### src/rtl/vc_input_buffer_if.sv
// Upstream-link and per-VC head-of-line bundle for vc_input_buffer.
// The buffer side uses the slave modport; the upstream/router side uses master.
interface vc_input_buffer_if #(
    parameter int unsigned FLIT_WIDTH = 32,
    parameter int unsigned VC_NUM     = 2
);
    logic [FLIT_WIDTH-1:0]        data_i;
    logic                         valid_flit_i;
    logic [VC_NUM-1:0]            on_off_o;
    logic [VC_NUM-1:0]            vc_allocatable_o;
    logic [VC_NUM-1:0]            read_i;
    logic [VC_NUM*FLIT_WIDTH-1:0] data_o;
    logic [VC_NUM-1:0]            valid_o;
    logic [VC_NUM-1:0]            error_o;

    modport master (
        output data_i, valid_flit_i, read_i,
        input  on_off_o, vc_allocatable_o, data_o, valid_o, error_o
    );

    modport slave (
        input  data_i, valid_flit_i, read_i,
        output on_off_o, vc_allocatable_o, data_o, valid_o, error_o
    );
endinterface

### src/rtl/vc_input_buffer.sv
// Per-port NoC router input stage: VC_NUM FIFOs with packet FSMs, on/off flow control and
// protocol error flags. Define NOC_ERR_STICKY_EN to make error_o latch until reset.
module vc_input_buffer #(
    parameter int unsigned FLIT_WIDTH  = 32,
    parameter int unsigned VC_NUM      = 2,
    parameter int unsigned BUFFER_SIZE = 8,
    parameter int unsigned OFF_MARGIN  = 2
) (
    input logic              clk,
    input logic              rst,
    vc_input_buffer_if.slave link
);
    localparam int unsigned VC_W  = $clog2(VC_NUM);
    localparam int unsigned PTR_W = $clog2(BUFFER_SIZE);
    localparam int unsigned CNT_W = $clog2(BUFFER_SIZE + 1);

    localparam logic [1:0] FlitHead     = 2'b00;
    localparam logic [1:0] FlitBody     = 2'b01;
    localparam logic [1:0] FlitTail     = 2'b10;
    localparam logic [1:0] FlitHeadTail = 2'b11;

    typedef enum logic [1:0] {StIdle, StRecv, StDrain} vc_state_e;

    vc_state_e             state_q  [VC_NUM];
    vc_state_e             state_d  [VC_NUM];
    logic [PTR_W-1:0]      wr_ptr_q [VC_NUM];
    logic [PTR_W-1:0]      wr_ptr_d [VC_NUM];
    logic [PTR_W-1:0]      rd_ptr_q [VC_NUM];
    logic [PTR_W-1:0]      rd_ptr_d [VC_NUM];
    logic [CNT_W-1:0]      cnt_q    [VC_NUM];
    logic [CNT_W-1:0]      cnt_d    [VC_NUM];
    logic [FLIT_WIDTH-1:0] mem      [VC_NUM][BUFFER_SIZE];

    logic [VC_NUM-1:0] sel, legal, accept, pop;
    logic [VC_NUM-1:0] on_off_q, on_off_d, err_q, err_d;

    logic [1:0]      flit_type;
    logic [VC_W-1:0] flit_vc;
    logic            vc_ok;

    assign flit_type = link.data_i[FLIT_WIDTH-1 -: 2];
    assign flit_vc   = link.data_i[FLIT_WIDTH-3 -: VC_W];
    assign vc_ok     = 32'(flit_vc) < VC_NUM;

    function automatic logic [PTR_W-1:0] ptr_inc(input logic [PTR_W-1:0] p);
        return (32'(p) == BUFFER_SIZE - 1) ? '0 : p + 1'b1;
    endfunction

    always_comb begin
        sel      = '0;
        legal    = '0;
        accept   = '0;
        pop      = '0;
        on_off_d = '0;
        err_d    = '0;
        // Out-of-range VC ids have no FIFO of their own; report them on VC 0.
        err_d[0] = link.valid_flit_i & ~vc_ok;
        for (int v = 0; v < VC_NUM; v++) begin
            state_d[v]  = state_q[v];
            wr_ptr_d[v] = wr_ptr_q[v];
            rd_ptr_d[v] = rd_ptr_q[v];

            sel[v] = link.valid_flit_i && vc_ok && (32'(flit_vc) == 32'(v));
            case (state_q[v])
                StIdle:  legal[v] = (flit_type == FlitHead) || (flit_type == FlitHeadTail);
                StRecv:  legal[v] = (flit_type == FlitBody) || (flit_type == FlitTail);
                default: legal[v] = 1'b0;
            endcase
            // Fullness uses the pre-read count: a same-cycle pop never frees the slot.
            accept[v] = sel[v] && legal[v] && (32'(cnt_q[v]) != BUFFER_SIZE);
            pop[v]    = link.read_i[v] && (cnt_q[v] != '0);
            err_d[v]  = err_d[v] | (sel[v] & ~accept[v]) | (link.read_i[v] & ~pop[v]);

            cnt_d[v] = cnt_q[v] + CNT_W'(accept[v]) - CNT_W'(pop[v]);
            if (accept[v]) wr_ptr_d[v] = ptr_inc(wr_ptr_q[v]);
            if (pop[v])    rd_ptr_d[v] = ptr_inc(rd_ptr_q[v]);

            // Legality is already enforced, so the flit type alone picks the next state.
            if (accept[v]) begin
                case (flit_type)
                    FlitHead:               state_d[v] = StRecv;
                    FlitTail, FlitHeadTail: state_d[v] = StDrain;
                    default:                state_d[v] = state_q[v];
                endcase
            end
            if (state_q[v] == StDrain && cnt_d[v] == '0) state_d[v] = StIdle;

            on_off_d[v] = (32'(cnt_d[v]) + OFF_MARGIN) <= BUFFER_SIZE;
        end
    end

    always_ff @(posedge clk or posedge rst) begin
        if (rst) begin
            for (int v = 0; v < VC_NUM; v++) begin
                state_q[v]  <= StIdle;
                wr_ptr_q[v] <= '0;
                rd_ptr_q[v] <= '0;
                cnt_q[v]    <= '0;
            end
            on_off_q <= '1;
            err_q    <= '0;
        end else begin
            for (int v = 0; v < VC_NUM; v++) begin
                state_q[v]  <= state_d[v];
                wr_ptr_q[v] <= wr_ptr_d[v];
                rd_ptr_q[v] <= rd_ptr_d[v];
                cnt_q[v]    <= cnt_d[v];
            end
            on_off_q <= on_off_d;
`ifdef NOC_ERR_STICKY_EN
            err_q <= err_q | err_d;
`else
            err_q <= err_d;
`endif
        end
    end

    // Storage needs no reset: data_o is masked whenever a VC is empty.
    always_ff @(posedge clk) begin
        for (int v = 0; v < VC_NUM; v++) begin
            if (accept[v]) mem[v][wr_ptr_q[v]] <= link.data_i;
        end
    end

    always_comb begin
        link.valid_o          = '0;
        link.vc_allocatable_o = '0;
        link.data_o           = '0;
        for (int v = 0; v < VC_NUM; v++) begin
            link.valid_o[v]          = cnt_q[v] != '0;
            link.vc_allocatable_o[v] = state_q[v] == StIdle;
            if (cnt_q[v] != '0) link.data_o[v*FLIT_WIDTH +: FLIT_WIDTH] = mem[v][rd_ptr_q[v]];
        end
    end

    assign link.on_off_o = on_off_q;
    assign link.error_o  = err_q;

endmodule

### src/flat_wrapper.sv
// flat-port wrapper written by rule: the top's interface ports become plain ports
module vc_input_buffer_flat 
#(
    parameter int unsigned FLIT_WIDTH  = 32,
    parameter int unsigned VC_NUM      = 2,
    parameter int unsigned BUFFER_SIZE = 8,
    parameter int unsigned OFF_MARGIN  = 2
)
  (clk, rst, link_data_i, link_valid_flit_i, link_read_i, link_on_off_o, link_vc_allocatable_o, link_data_o, link_valid_o, link_error_o);
  vc_input_buffer_if #(.FLIT_WIDTH(FLIT_WIDTH), .VC_NUM(VC_NUM)) link_i ();
  input logic clk;
  input logic rst;
  input wire logic [$bits(link_i.data_i)-1:0] link_data_i;
  input wire logic [$bits(link_i.valid_flit_i)-1:0] link_valid_flit_i;
  input wire logic [$bits(link_i.read_i)-1:0] link_read_i;
  output wire logic [$bits(link_i.on_off_o)-1:0] link_on_off_o;
  output wire logic [$bits(link_i.vc_allocatable_o)-1:0] link_vc_allocatable_o;
  output wire logic [$bits(link_i.data_o)-1:0] link_data_o;
  output wire logic [$bits(link_i.valid_o)-1:0] link_valid_o;
  output wire logic [$bits(link_i.error_o)-1:0] link_error_o;
  assign link_i.data_i = link_data_i;
  assign link_i.valid_flit_i = link_valid_flit_i;
  assign link_i.read_i = link_read_i;
  assign link_on_off_o = link_i.on_off_o;
  assign link_vc_allocatable_o = link_i.vc_allocatable_o;
  assign link_data_o = link_i.data_o;
  assign link_valid_o = link_i.valid_o;
  assign link_error_o = link_i.error_o;
  vc_input_buffer #(.FLIT_WIDTH(FLIT_WIDTH), .VC_NUM(VC_NUM), .BUFFER_SIZE(BUFFER_SIZE), .OFF_MARGIN(OFF_MARGIN)) u_core (.clk(clk), .rst(rst), .link(link_i));
endmodule
### config.mk
export PLATFORM = ihp-sg13g2
export DESIGN_NAME = vc_input_buffer_flat
export DESIGN_NICKNAME = d
export VERILOG_FILES = /design/src/rtl/vc_input_buffer_if.sv /design/src/rtl/vc_input_buffer.sv /design/src/flat_wrapper.sv
export SDC_FILE = /design/constraint.sdc
export NUM_CORES = 1
export LEC_CHECK = 0
export BUFFER_PORTS_ARGS = -buffer_cell sg13g2_buf_2
export CAP_MARGIN = 10
export CORE_MARGIN = 20
export CORE_UTILIZATION = 30
export DETAILED_ROUTE_END_ITERATION = 16
export PLACE_DENSITY = 0.46
export SLEW_MARGIN = 20
export SYNTH_ARGS = -nofsm -noshare
export SYNTH_HDL_FRONTEND = slang
export SYNTH_SLANG_ARGS = --single-unit
export TNS_END_PERCENT = 1
### constraint.sdc
create_clock -name clk -period 2.05 [get_ports clk]
set_clock_uncertainty 0.1 [all_clocks]
set_input_delay 0.205 -clock clk [delete_from_list [all_inputs] [get_ports clk]]
set_output_delay 0.205 -clock clk [all_outputs]
set_load 0.02 [all_outputs]
==> flow_summary.toml, run 1 <==
[cts]
cts_sinks = 540
cts_buffer_depth = 3
cts_max_level = 4
clk_pin_slew_worst_paths_ps = 20
cts_tree = "done"
cts_buffers = 85
clk_latency_ps = 340
cts_root_buf = "buf_16"

[placement]
placedCellCount = 2420
port_buffers = 108
place_congestion = 0.476
dp_hpwl_um = 67900

[cells_and_area]
fill_cells = 9233
diodes = 0
seqCellArea_um2 = 26500
mostFrequentLayoutCell = "dfrbpq_1"
finalNonFillerCells = 2541
mostFrequentLayoutCells = "dfrbpq_1 (536), tiehi (512), mux2_1 (495)"
fin_nets = 2567
multi_input_area_um2 = 17200
area_growth_pct = 20.7
drive_above_1_share_pct = 14.1

[timing]
tightest_slew_ps = 366
relSlewSlack_pct = 85.4
max_freq_ghz = 0.515
fanout_violations = 1
hold_viol = 0
slew_violations = 0
fin_crit_ps = 1940
whs_ps = 117
post-route-period-util_pct = 94.8
rsz0062_at_grt = "yes"
finalSetupViolCount = 0
final.setup.tns_ps = 0

[die]
coreArea_um2 = 153000
tapcell.inserted = 0
pin_count = 109
die_w_um = 434
rows = 103
initial_core_util_pct = 30.4
fp.dieH_um = 434
die_area_um2 = 188000

[drt]
drt-initial-drc-count = 537
vias = 14800
viasPerCell = 5.81
wl_um = 92100
avgRoutedWirePerCell_um = 36.2
drc = 0
ant_nets = 0
detail_route.first_pass.iterations = 4

[run_status]
violations = "max-fanout violations"
outcome = "finished, violations left"

[critical_path]
critPathMaxFanout = 8
endpoint_kind = "flip-flop"
timing_worst_setup_path_type = "input port to flip-flop"
r2r_cells = 8
crit_required_ps = 2170
cp.arrival_ps = 2060
setup.worst_path.start_class = "input port"

[global_route]
grt_max_degree = 17
grt_pass1_vias = 16800
grt_overflow_total = 0
grt_usage_pct = 6.36
grt_antenna_before_repair = 0
grt_pass1_wl_um = 135000

[power_and_ir_drop]
report.power.total_mw = 43.0
ir_worst_vdd_v = 0.0104
power_leakage_nw = 6450
powerDensity_nw_per_um2 = 765

[yosys]
synth_area_per_cell_um2 = 26.6
ys_types = 38
ys_seq_area_share_pct = 56.9
netlist_instances = 1747
synth_warnings = 1
ys.flop_type = "dfrbpq_1"
synth_area_um2 = 46500
ys_ff_latch = 540

[worst_hold_path]
hold_class = "input port to async pin"

[flow_run]
drv_cap = 0
==> cell usage after synthesis (all sizes together) (7+ instances only) <==
library cell,number,area share [%]
nand2b,72,1.4
nand3,8,0.16
nand2,86,1.3
dfrbpq,540,57
inv,20,0.24
a21oi,77,1.5
nor2,13,0.23
xnor2,14,0.44
mux4,128,10
nor3,16,0.37
mux2,495,19
or2,9,0.18
buf,208,6.0
nor2b,7,0.14
and2,8,0.16
o21ai,14,0.27
==> worst max-delay path, cell delays in order <==
cell and delay [ps]:
dlygate4sd3_1 360, buf_2 90, xnor2_1 180, xnor2_1 190
nor3_2 150, nand2b_2 140, or4_1 260, buf_4 140
buf_2 170, mux2_1 170
==> metrics by stage <==
stage	util, %	instance area [um^2]	worst slack, ps
floorplan	-	50200	343
global placement	33.5	51300	-1.37
detailed placement	33.5	51300	-8.15
CTS	36.6	56100	12.8
global route	36.7	56100	-50.1
finish	36.7	56100	106
==> worst paths after layout <==
kind                                                  start                              to  slack, ps
worst min register to register  u_core.mem[0][29]$_DFFE_PP_     u_core.mem[0][29]$_DFFE_PP_        180
worst min-delay path                                    rst       u_core.cnt_q[7]$_DFF_PP0_        120
worst max register to register    u_core.cnt_q[2]$_DFF_PP0_    u_core.mem[0][454]$_DFFE_PP_        340
min in group clk                            link_data_i[30]   u_core.state_q[0]$_DFFE_PP0P_        120
max in group asynchronous                               rst  u_core.wr_ptr_q[3]$_DFFE_PP0P_       1240
worst max-delay path                        link_data_i[31]    u_core.mem[0][494]$_DFFE_PP_        110
==> final cells by class <==
| class | count | area share, % |
|---|---|---|
| tie | 512 | 6.62 |
| clock buffer | 97 | 7.84 |
| multi-input combinational | 978 | 30.6 |
| timing repair buffer | 393 | 7.58 |
| inverter | 20 | 0.197 |
| clock inverter | 1 | 0.0194 |
| sequential | 540 | 47.1 |
==> power breakdown <==
part	switching [mW]	internal [mW]
combinational	4.58	6.65
clock	3.39	6.87
sequential	1.54	19.9
==> per-layer routing <==
layer | up-vias | track usage, % | wire [um]
Metal1 | 7870 | - | -
Metal5 | - | 0 | 0
Metal4 | 0 | 0.0199 | 793
Metal2 | 6779 | 15.0 | 48900
Metal3 | 105 | 10.8 | 42400
==> registers in the layout, summed over array words and instances (netlist names) <==
name and cells:
u_core.state_q 4, u_core.link.on_off_o 2, u_core.link.error_o 2, u_core.cnt_q 8
u_core.mem 512, u_core.wr_ptr_q 6, u_core.rd_ptr_q 6
==> logic make-up (layout without fill, tap and decap cells) <==
kind of cell / count (synthesis) / count (layout) / synth area share [%]
and+or+nand+nor: 238 / 238 / 4.50
buffers and inverters: 228 / 511 / 6.22
AOI/OAI and AO/OA: 99 / 99 / 2.01
DFF: 540 / 540 / 56.9
xor gates and xnor gates: 18 / 18 / 0.562
muxes: 623 / 623 / 29.8
other: 1 / 512 / 0.0156
==> what timing repair did <==
item	CTS	global route
resized for setup	7	11
setup endpoints to repair	25	172
pin swaps	0	3
hold endpoints to repair	45	0
setup buffers	0	2
hold buffers	21	0
Note: power is estimated with default switching activity, not from simulation.
==> run 2, diff against run 1 <==
--- a/config.mk
+++ b/config.mk
@@ -11,6 +11,7 @@
 export CORE_UTILIZATION = 30
 export DETAILED_ROUTE_END_ITERATION = 16
 export PLACE_DENSITY = 0.46
+export RECOVER_POWER = 50
 export SLEW_MARGIN = 20
 export SYNTH_ARGS = -nofsm -noshare
 export SYNTH_HDL_FRONTEND = slang
==> constraint.sdc (replaced) <==
create_clock -name clk -period 1.85 [get_ports clk]
set_clock_uncertainty 0.1 [all_clocks]
set_input_delay 0.185 -clock clk [delete_from_list [all_inputs] [get_ports clk]]
set_output_delay 0.185 -clock clk [all_outputs]
set_load 0.02 [all_outputs]
==> run 2 against run 1 <==
Effect of this change: the run still ends with max-fanout violations unresolved; critical path depth decreased by 4; wire length fell by 1.2%; clock power up 11%; critical path type is now flip-flop to output pin; combinational power increased by 13%; via count barely moved; worst setup slack improved by 32 ps; count of clock-buffer cells in the layout did not move.
==> flow_summary.toml, run 2 (synthesis gave the netlist of run 1 again) <==
[drt]
drt-metal2-wl_um = 48300
viasPerCell = 5.81
drc = 0
dr_wl_metal4_um = 1140
detail_route.first_pass.iterations = 4
vias = 14800
avgRoutedWirePerCell_um = 35.8
wl_um = 91000
drt-initial-drc-count = 552
wl_metal3_um = 41600
highest-signal-layer = "Metal4"
ant_nets = 0

[cells_and_area]
finalNonFillerCells = 2541
largest_register_ffs = 512
mostFrequentLayoutCells = "dfrbpq_1 (535), tiehi (512), mux2_1 (495)"
diodes = 0
final_core_util_pct = 37.1
mostFrequentLayoutCell = "dfrbpq_1"
fin_nets = 2567
area_growth_pct = 22.2
drive_above_1_share_pct = 15.0

[power_and_ir_drop]
power_leakage_nw = 6440
powerDensity_nw_per_um2 = 841
combPwrFrac_pct = 26.4
clock_power_share_pct = 23.8
power.switching_mw = 10.6
p_sw_share_pct = 22.1
ir_worst_vdd_v = 0.0266
pwr-share-seq_pct = 49.8
report.power.total_mw = 47.8
p_int_mw = 37.3

[global_route]
grt_usage_pct = 6.30
grt_max_degree = 17
grt_pass1_wl_um = 134000
grt_overflow_total = 0
grt_pass1_vias = 16500
grt_antenna_before_repair = 0

[timing]
fanout_violations = 1
slew_violations = 0
rsz0062_at_grt = "yes"
tightest_slew_ps = 295
finalSetupViolCount = 0
max_freq_ghz = 0.584
fin_crit_ps = 1710
hold_viol = 0
post-route-period-util_pct = 92.5
final.setup.tns_ps = 0
relSlewSlack_pct = 88.2

[critical_path]
crit_slowest_cell = "dfrbpq_2"
crit_required_ps = 1560
r2r_cells = 9
setup.worst_path.start_class = "flip-flop"
timing_worst_setup_path_type = "flip-flop to output pin"
timing.reg2reg.setup_slack_ps = 150
critPathMaxFanout = 8
cp.arrival_ps = 1430
r2r-start = "u_core.cnt_q[6]$_DFF_PP0_"
crit_chain = "buf_4 -> buf_8 -> mux4_1 -> nand2_1 -> a21oi_1 -> buf_2"
endpoint_kind = "output pin"
slowest_delay_ps = 290
r2r-end = "u_core.mem[0][252]$_DFFE_PP_"

[placement]
port_buffers = 108
place_congestion = 0.479
dp_hpwl_um = 67700
placedCellCount = 2424

[flow_run]
drv_cap = 0

[die]
initial_core_util_pct = 30.4
die_w_um = 434
tapcell.inserted = 0
pin_count = 109
rows = 103
die_area_um2 = 188000
coreArea_um2 = 153000
fp.dieH_um = 434

[run_status]
violations = "max-fanout violations"
outcome = "finished, violations left"

[cts]
cts_buffer_depth = 3
cts_root_buf = "buf_16"
clk_pin_slew_worst_paths_ps = 20
cts_max_level = 4
cts_tree = "done"
cts_buffers = 85
postCtsSetupBuffers = 0
clk_latency_ps = 330
cts_sinks = 540

[worst_hold_path]
hold_class = "input port to async pin"
-- run 2: cell types whose count changed in the layout (fill, tap and decap cells not counted), moves of 2 or more --
cell and change:
buf_16 +5, buf_2 -25, buf_1 -11, a21oi_1 -9, buf_8 +32, dlygate4sd3_1 -2
a21oi_2 +9
-- run 2: cell type report --
class	count	area, um^2
timing repair buffer	393	4910
tie	512	3720
multi-input combinational	978	17200
sequential	540	26500
inverter	20	111
fill	9161	96200
clock inverter	1	10.9
clock buffer	97	4400
-- run 2: worst max-delay path by stage --
| stage | startpoint | to | slack (ps) | depth (start not counted) |
|---|---|---|---|---|
| 2_1_floorplan | link_data_i[31] | u_core.mem[0][449]$_DFFE_PP_ | 160 | 11 |
| 3_3_place_gp | link_data_i[31] | u_core.mem[0][297]$_DFFE_PP_ | -90 | 10 |
| 3_5_place_dp | link_data_i[31] | u_core.mem[0][298]$_DFFE_PP_ | -110 | 10 |
| 4_1_cts | u_core.cnt_q[2]$_DFF_PP0_ | link_data_o[47] | -10 | 6 |
| 5_1_grt | u_core.cnt_q[2]$_DFF_PP0_ | link_data_o[58] | -60 | 6 |
| 6_report | u_core.rd_ptr_q[0]$_DFFE_PP0P_ | link_data_o[35] | 140 | 6 |
-- run 2: per-layer routing --
| metal | track usage [%] | up-vias |
|---|---|---|
| Metal2 | 14.9 | 6737 |
| Metal4 | 0.0574 | 0 |
| Metal5 | 0 | - |
| Metal3 | 10.6 | 142 |
| Metal1 | - | 7884 |
-- run 2: repair_timing --
action | in CTS | in global routing
endpoints found under the setup margin | 64 | 53
hold endpoints to repair | 50 | 0
pin swaps | 0 | 1
hold buffers | 19 | 0
resized for setup | 23 | 38
-- run 2: stage by stage --
step                      hold slack, ps  setup WS [ps]  area (um^2)
after detailed placement             168           -109        51800
after global placement               165          -95.0        51800
after floorplan                      154            163        50200
final                               77.6            139        56800
after CTS                           26.8          -10.7        56700
after global routing                30.0          -61.3        56800
-- run 2: power groups by stage --
stage               clock network, mW  registers (mW)  logic (mW)
floorplan                           0            23.1        9.38
global placement                    0            23.9        12.5
detailed placement                  0            24.0        12.6
CTS                              11.6            23.9        12.7
global route                     12.0            24.2        13.7
finish                           11.4            23.8        12.6
-- run 2: worst max-delay path: cells and delay by family, from the launching register on --
kind            cells  cell delay [ps]
compound gates      1               90
simple gates        1               50
mux                 1              230
buf+inv             3              440
flops               1              290
==> run 3, diff against run 2 <==
--- a/config.mk
+++ b/config.mk
@@ -5,6 +5,8 @@
 export SDC_FILE = /design/constraint.sdc
 export NUM_CORES = 1
 export LEC_CHECK = 0
+export ABC_AREA = 1
+export ABC_CLOCK_PERIOD_IN_PS = 1850
 export BUFFER_PORTS_ARGS = -buffer_cell sg13g2_buf_2
 export CAP_MARGIN = 10
 export CORE_MARGIN = 20
@@ -12,6 +14,7 @@
 export DETAILED_ROUTE_END_ITERATION = 16
 export PLACE_DENSITY = 0.46
 export RECOVER_POWER = 50
+export SETUP_SLACK_MARGIN = 0.3
 export SLEW_MARGIN = 20
 export SYNTH_ARGS = -nofsm -noshare
 export SYNTH_HDL_FRONTEND = slang
==> run 3 against run 2 <==
Effect of this change: via count is 39% higher; combinational power is 15% higher; die area is 2.3% higher; total power is 4.4% higher; the flow still finishes with violations (max-fanout violations); design area is 2.3% higher; register-to-register slack better by 30 ps; largest cell class unchanged; sequential share of layout area is 1.1 points lower; area after synthesis is 2.6% higher; clock power hardly changed; critical path depth is 2 higher; global-route usage is 0.78 points higher; first-iteration DRC count is 40% higher.
==> flow_summary.toml, run 3 <==
[run_status]
outcome = "finished, violations left"
violations = "max-fanout violations"

[die]
pin_count = 109
initial_core_util_pct = 30.4
die_area_um2 = 192000
tapcell.inserted = 0
coreArea_um2 = 157000
die_w_um = 439
rows = 104
fp.dieH_um = 439

[global_route]
grt_max_degree = 17
grt_antenna_before_repair = 0
grt_pass1_wl_um = 157000
grt_overflow_total = 0
grt_usage_pct = 7.08
grt_pass1_vias = 21600

[placement]
placed_cell_area_um2 = 52000
place_congestion = 0.466
port_buffers = 108
dp_hpwl_um = 79000

[power_and_ir_drop]
combPwrFrac_pct = 29.1
power.switching_mw = 13.1
p_int_mw = 36.8
report.power.total_mw = 49.9
pwr-share-seq_pct = 48.0
powerDensity_nw_per_um2 = 858
power_leakage_nw = 6480
clock_power_share_pct = 22.9
ir_worst_vdd_v = 0.0258
p_sw_share_pct = 26.3

[cells_and_area]
final_core_util_pct = 37.1
final_area_um2 = 58200
drive_above_1_share_pct = 12.3
diodes = 0
mostFrequentLayoutCell = "nand2_1"
mostFrequentLayoutCells = "nand2_1 (569), dfrbpq_1 (530), tiehi (512)"
fin_nets = 3738
largest_register_ffs = 512
area_growth_pct = 22.0

[yosys]
ys_ff_latch = 540
yosysTopAreaCell = "dfrbpq_1"
ys_seq_area_share_pct = 55.5
netlist_instances = 2785
ys.flop_type = "dfrbpq_1"
netlist_top_cells_area = "dfrbpq_1 (55%), o21ai_1 (9.6%), nand2_1 (8.5%)"
ys_types = 24
yosysMostFrequentCell = "nand2_1"
synth_area_um2 = 47700
synth_top_area_share_pct = 55.5
ys_top_cells_by_count = "nand2_1 (560), dfrbpq_1 (540), o21ai_1 (504)"
synth_area_per_cell_um2 = 17.1
synth_warnings = 1

[timing]
final.setup.tns_ps = 0
whs_ps = 57.7
slew_violations = 0
post-route-period-util_pct = 91.2
fin_crit_ps = 1690
fanout_violations = 1
hold_viol = 0
max_freq_ghz = 0.593
tightest_slew_ps = 327
rsz0062_at_grt = "yes"
relSlewSlack_pct = 87.0
finalSetupViolCount = 0

[critical_path]
timing_worst_setup_path_type = "flip-flop to output pin"
slowest_delay_ps = 210
crit_chain = "inv_2 -> buf_8 -> buf_4 -> buf_4 -> nand3_1 -> nand3_1 -> and3_2 -> buf_8"
cp.arrival_ps = 1400
critPathMaxFanout = 8
crit_slowest_cell = "dfrbpq_2"
endpoint_kind = "output pin"
setup.worst_path.start_class = "flip-flop"
crit_required_ps = 1560

[drt]
ant_nets = 0
drc = 0
detail_route.first_pass.iterations = 4
vias = 20500
wl_metal3_um = 49700
drt-initial-drc-count = 772
dr_wl_metal4_um = 801
drt-metal2-wl_um = 54800
avgRoutedWirePerCell_um = 28.4
wl_um = 105000
viasPerCell = 5.53

[worst_hold_path]
hold_class = "input port to flip-flop"

[cts]
cts_buffer_depth = 3
cts_max_level = 4
clk_pin_slew_worst_paths_ps = 20
cts_tree = "done"
clk_latency_ps = 340
cts_buffers = 85
cts_root_buf = "buf_16"
cts_sinks = 540

[flow_run]
drv_cap = 0
## run 3: changes by cell type in the layout (fill, tap and decap cells not counted), sizes merged, moves of 63 or more
cell	change
a22oi	+87
nand2	+531
buf	+174
nand2b	+183
nand3	+264
o21ai	+490
and3	+63
mux2	-495
mux4	-128
## run 3: cell type report
cell class                 instances  area (um^2)
fill                            9995        98400
sequential                       540        26500
multi-input combinational       1917        16900
timing repair buffer             573         6230
clock buffer                      97         4400
tie                              512         3720
inverter                          72          428
clock inverter                     1         10.9
## run 3: worst paths after layout
| kind | from | cells past startpoint | to | slack (ps) |
|---|---|---|---|---|
| min in group asynchronous | rst | 2 | u_core.rd_ptr_q[1]$_DFFE_PP0P_ | 130 |
| hold / removal | link_data_i[1] | 3 | u_core.mem[0][321]$_DFFE_PP_ | 60 |
| setup reg to reg | u_core.cnt_q[6]$_DFF_PP0_ | 11 | u_core.mem[0][14]$_DFFE_PP_ | 180 |
| hold reg to reg | u_core.mem[0][253]$_DFFE_PP_ | 1 | u_core.mem[0][253]$_DFFE_PP_ | 180 |
| setup / recovery | u_core.rd_ptr_q[1]$_DFFE_PP0P_ | 8 | link_data_o[36] | 160 |
| max in group asynchronous | rst | 4 | u_core.cnt_q[1]$_DFF_PP0_ | 1110 |
## run 3: per-stage QoR
| stage | setup WS, ps | instances |
|---|---|---|
| 3_5_place_dp | 63.5 | 3558 |
| 5_1_grt | 8.23 | 3712 |
| 3_3_place_gp | 90.7 | 3558 |
| 2_1_floorplan | 494 | 3296 |
| 6_report | 164 | 3712 |
| 4_1_cts | 101 | 3697 |
## run 3: critical path, delay by kind of cell (launching register included)
family	cells	cell delay (ps)
buffers and inverters	5	500
and+or+nand+nor	3	350
DFF	1	210
## run 3: per-layer routing
layer | global-route usage (%) | part of all wire, % | vias up
Metal5 | 0 | 0 | -
Metal4 | 0 | 0.76 | 0
Metal3 | 12.5 | 47 | 114
Metal2 | 16.2 | 52 | 9335
Metal1 | - | - | 11100
## run 3: power groups by stage
| stage | sequential (mW) | combinational (mW) | clock, mW |
|---|---|---|---|
| floorplan | 23.4 | 8.64 | 0 |
| global placement | 24.1 | 12.7 | 0 |
| detailed placement | 24.1 | 12.8 | 0 |
| CTS | 24.0 | 14.5 | 11.6 |
| global route | 24.4 | 16.2 | 12.0 |
| finish | 24.0 | 14.5 | 11.4 |
## run 3: cells by family after synthesis
logic type	after synthesis	synth area share, %
flops	540	55.5
other cells	1	0.0152
simple gates	1250	22.3
compound gates	648	12.7
buf+inv	327	8.96
xor+xnor	19	0.578
## run 3: what timing repair did
action	4_1_cts	5_1_grt
setup endpoints to repair	249	555
gates resized for setup	224	43
hold buffers	25	0
hold endpoints to repair	37	0
setup buffers	16	15
pin swaps	16	13
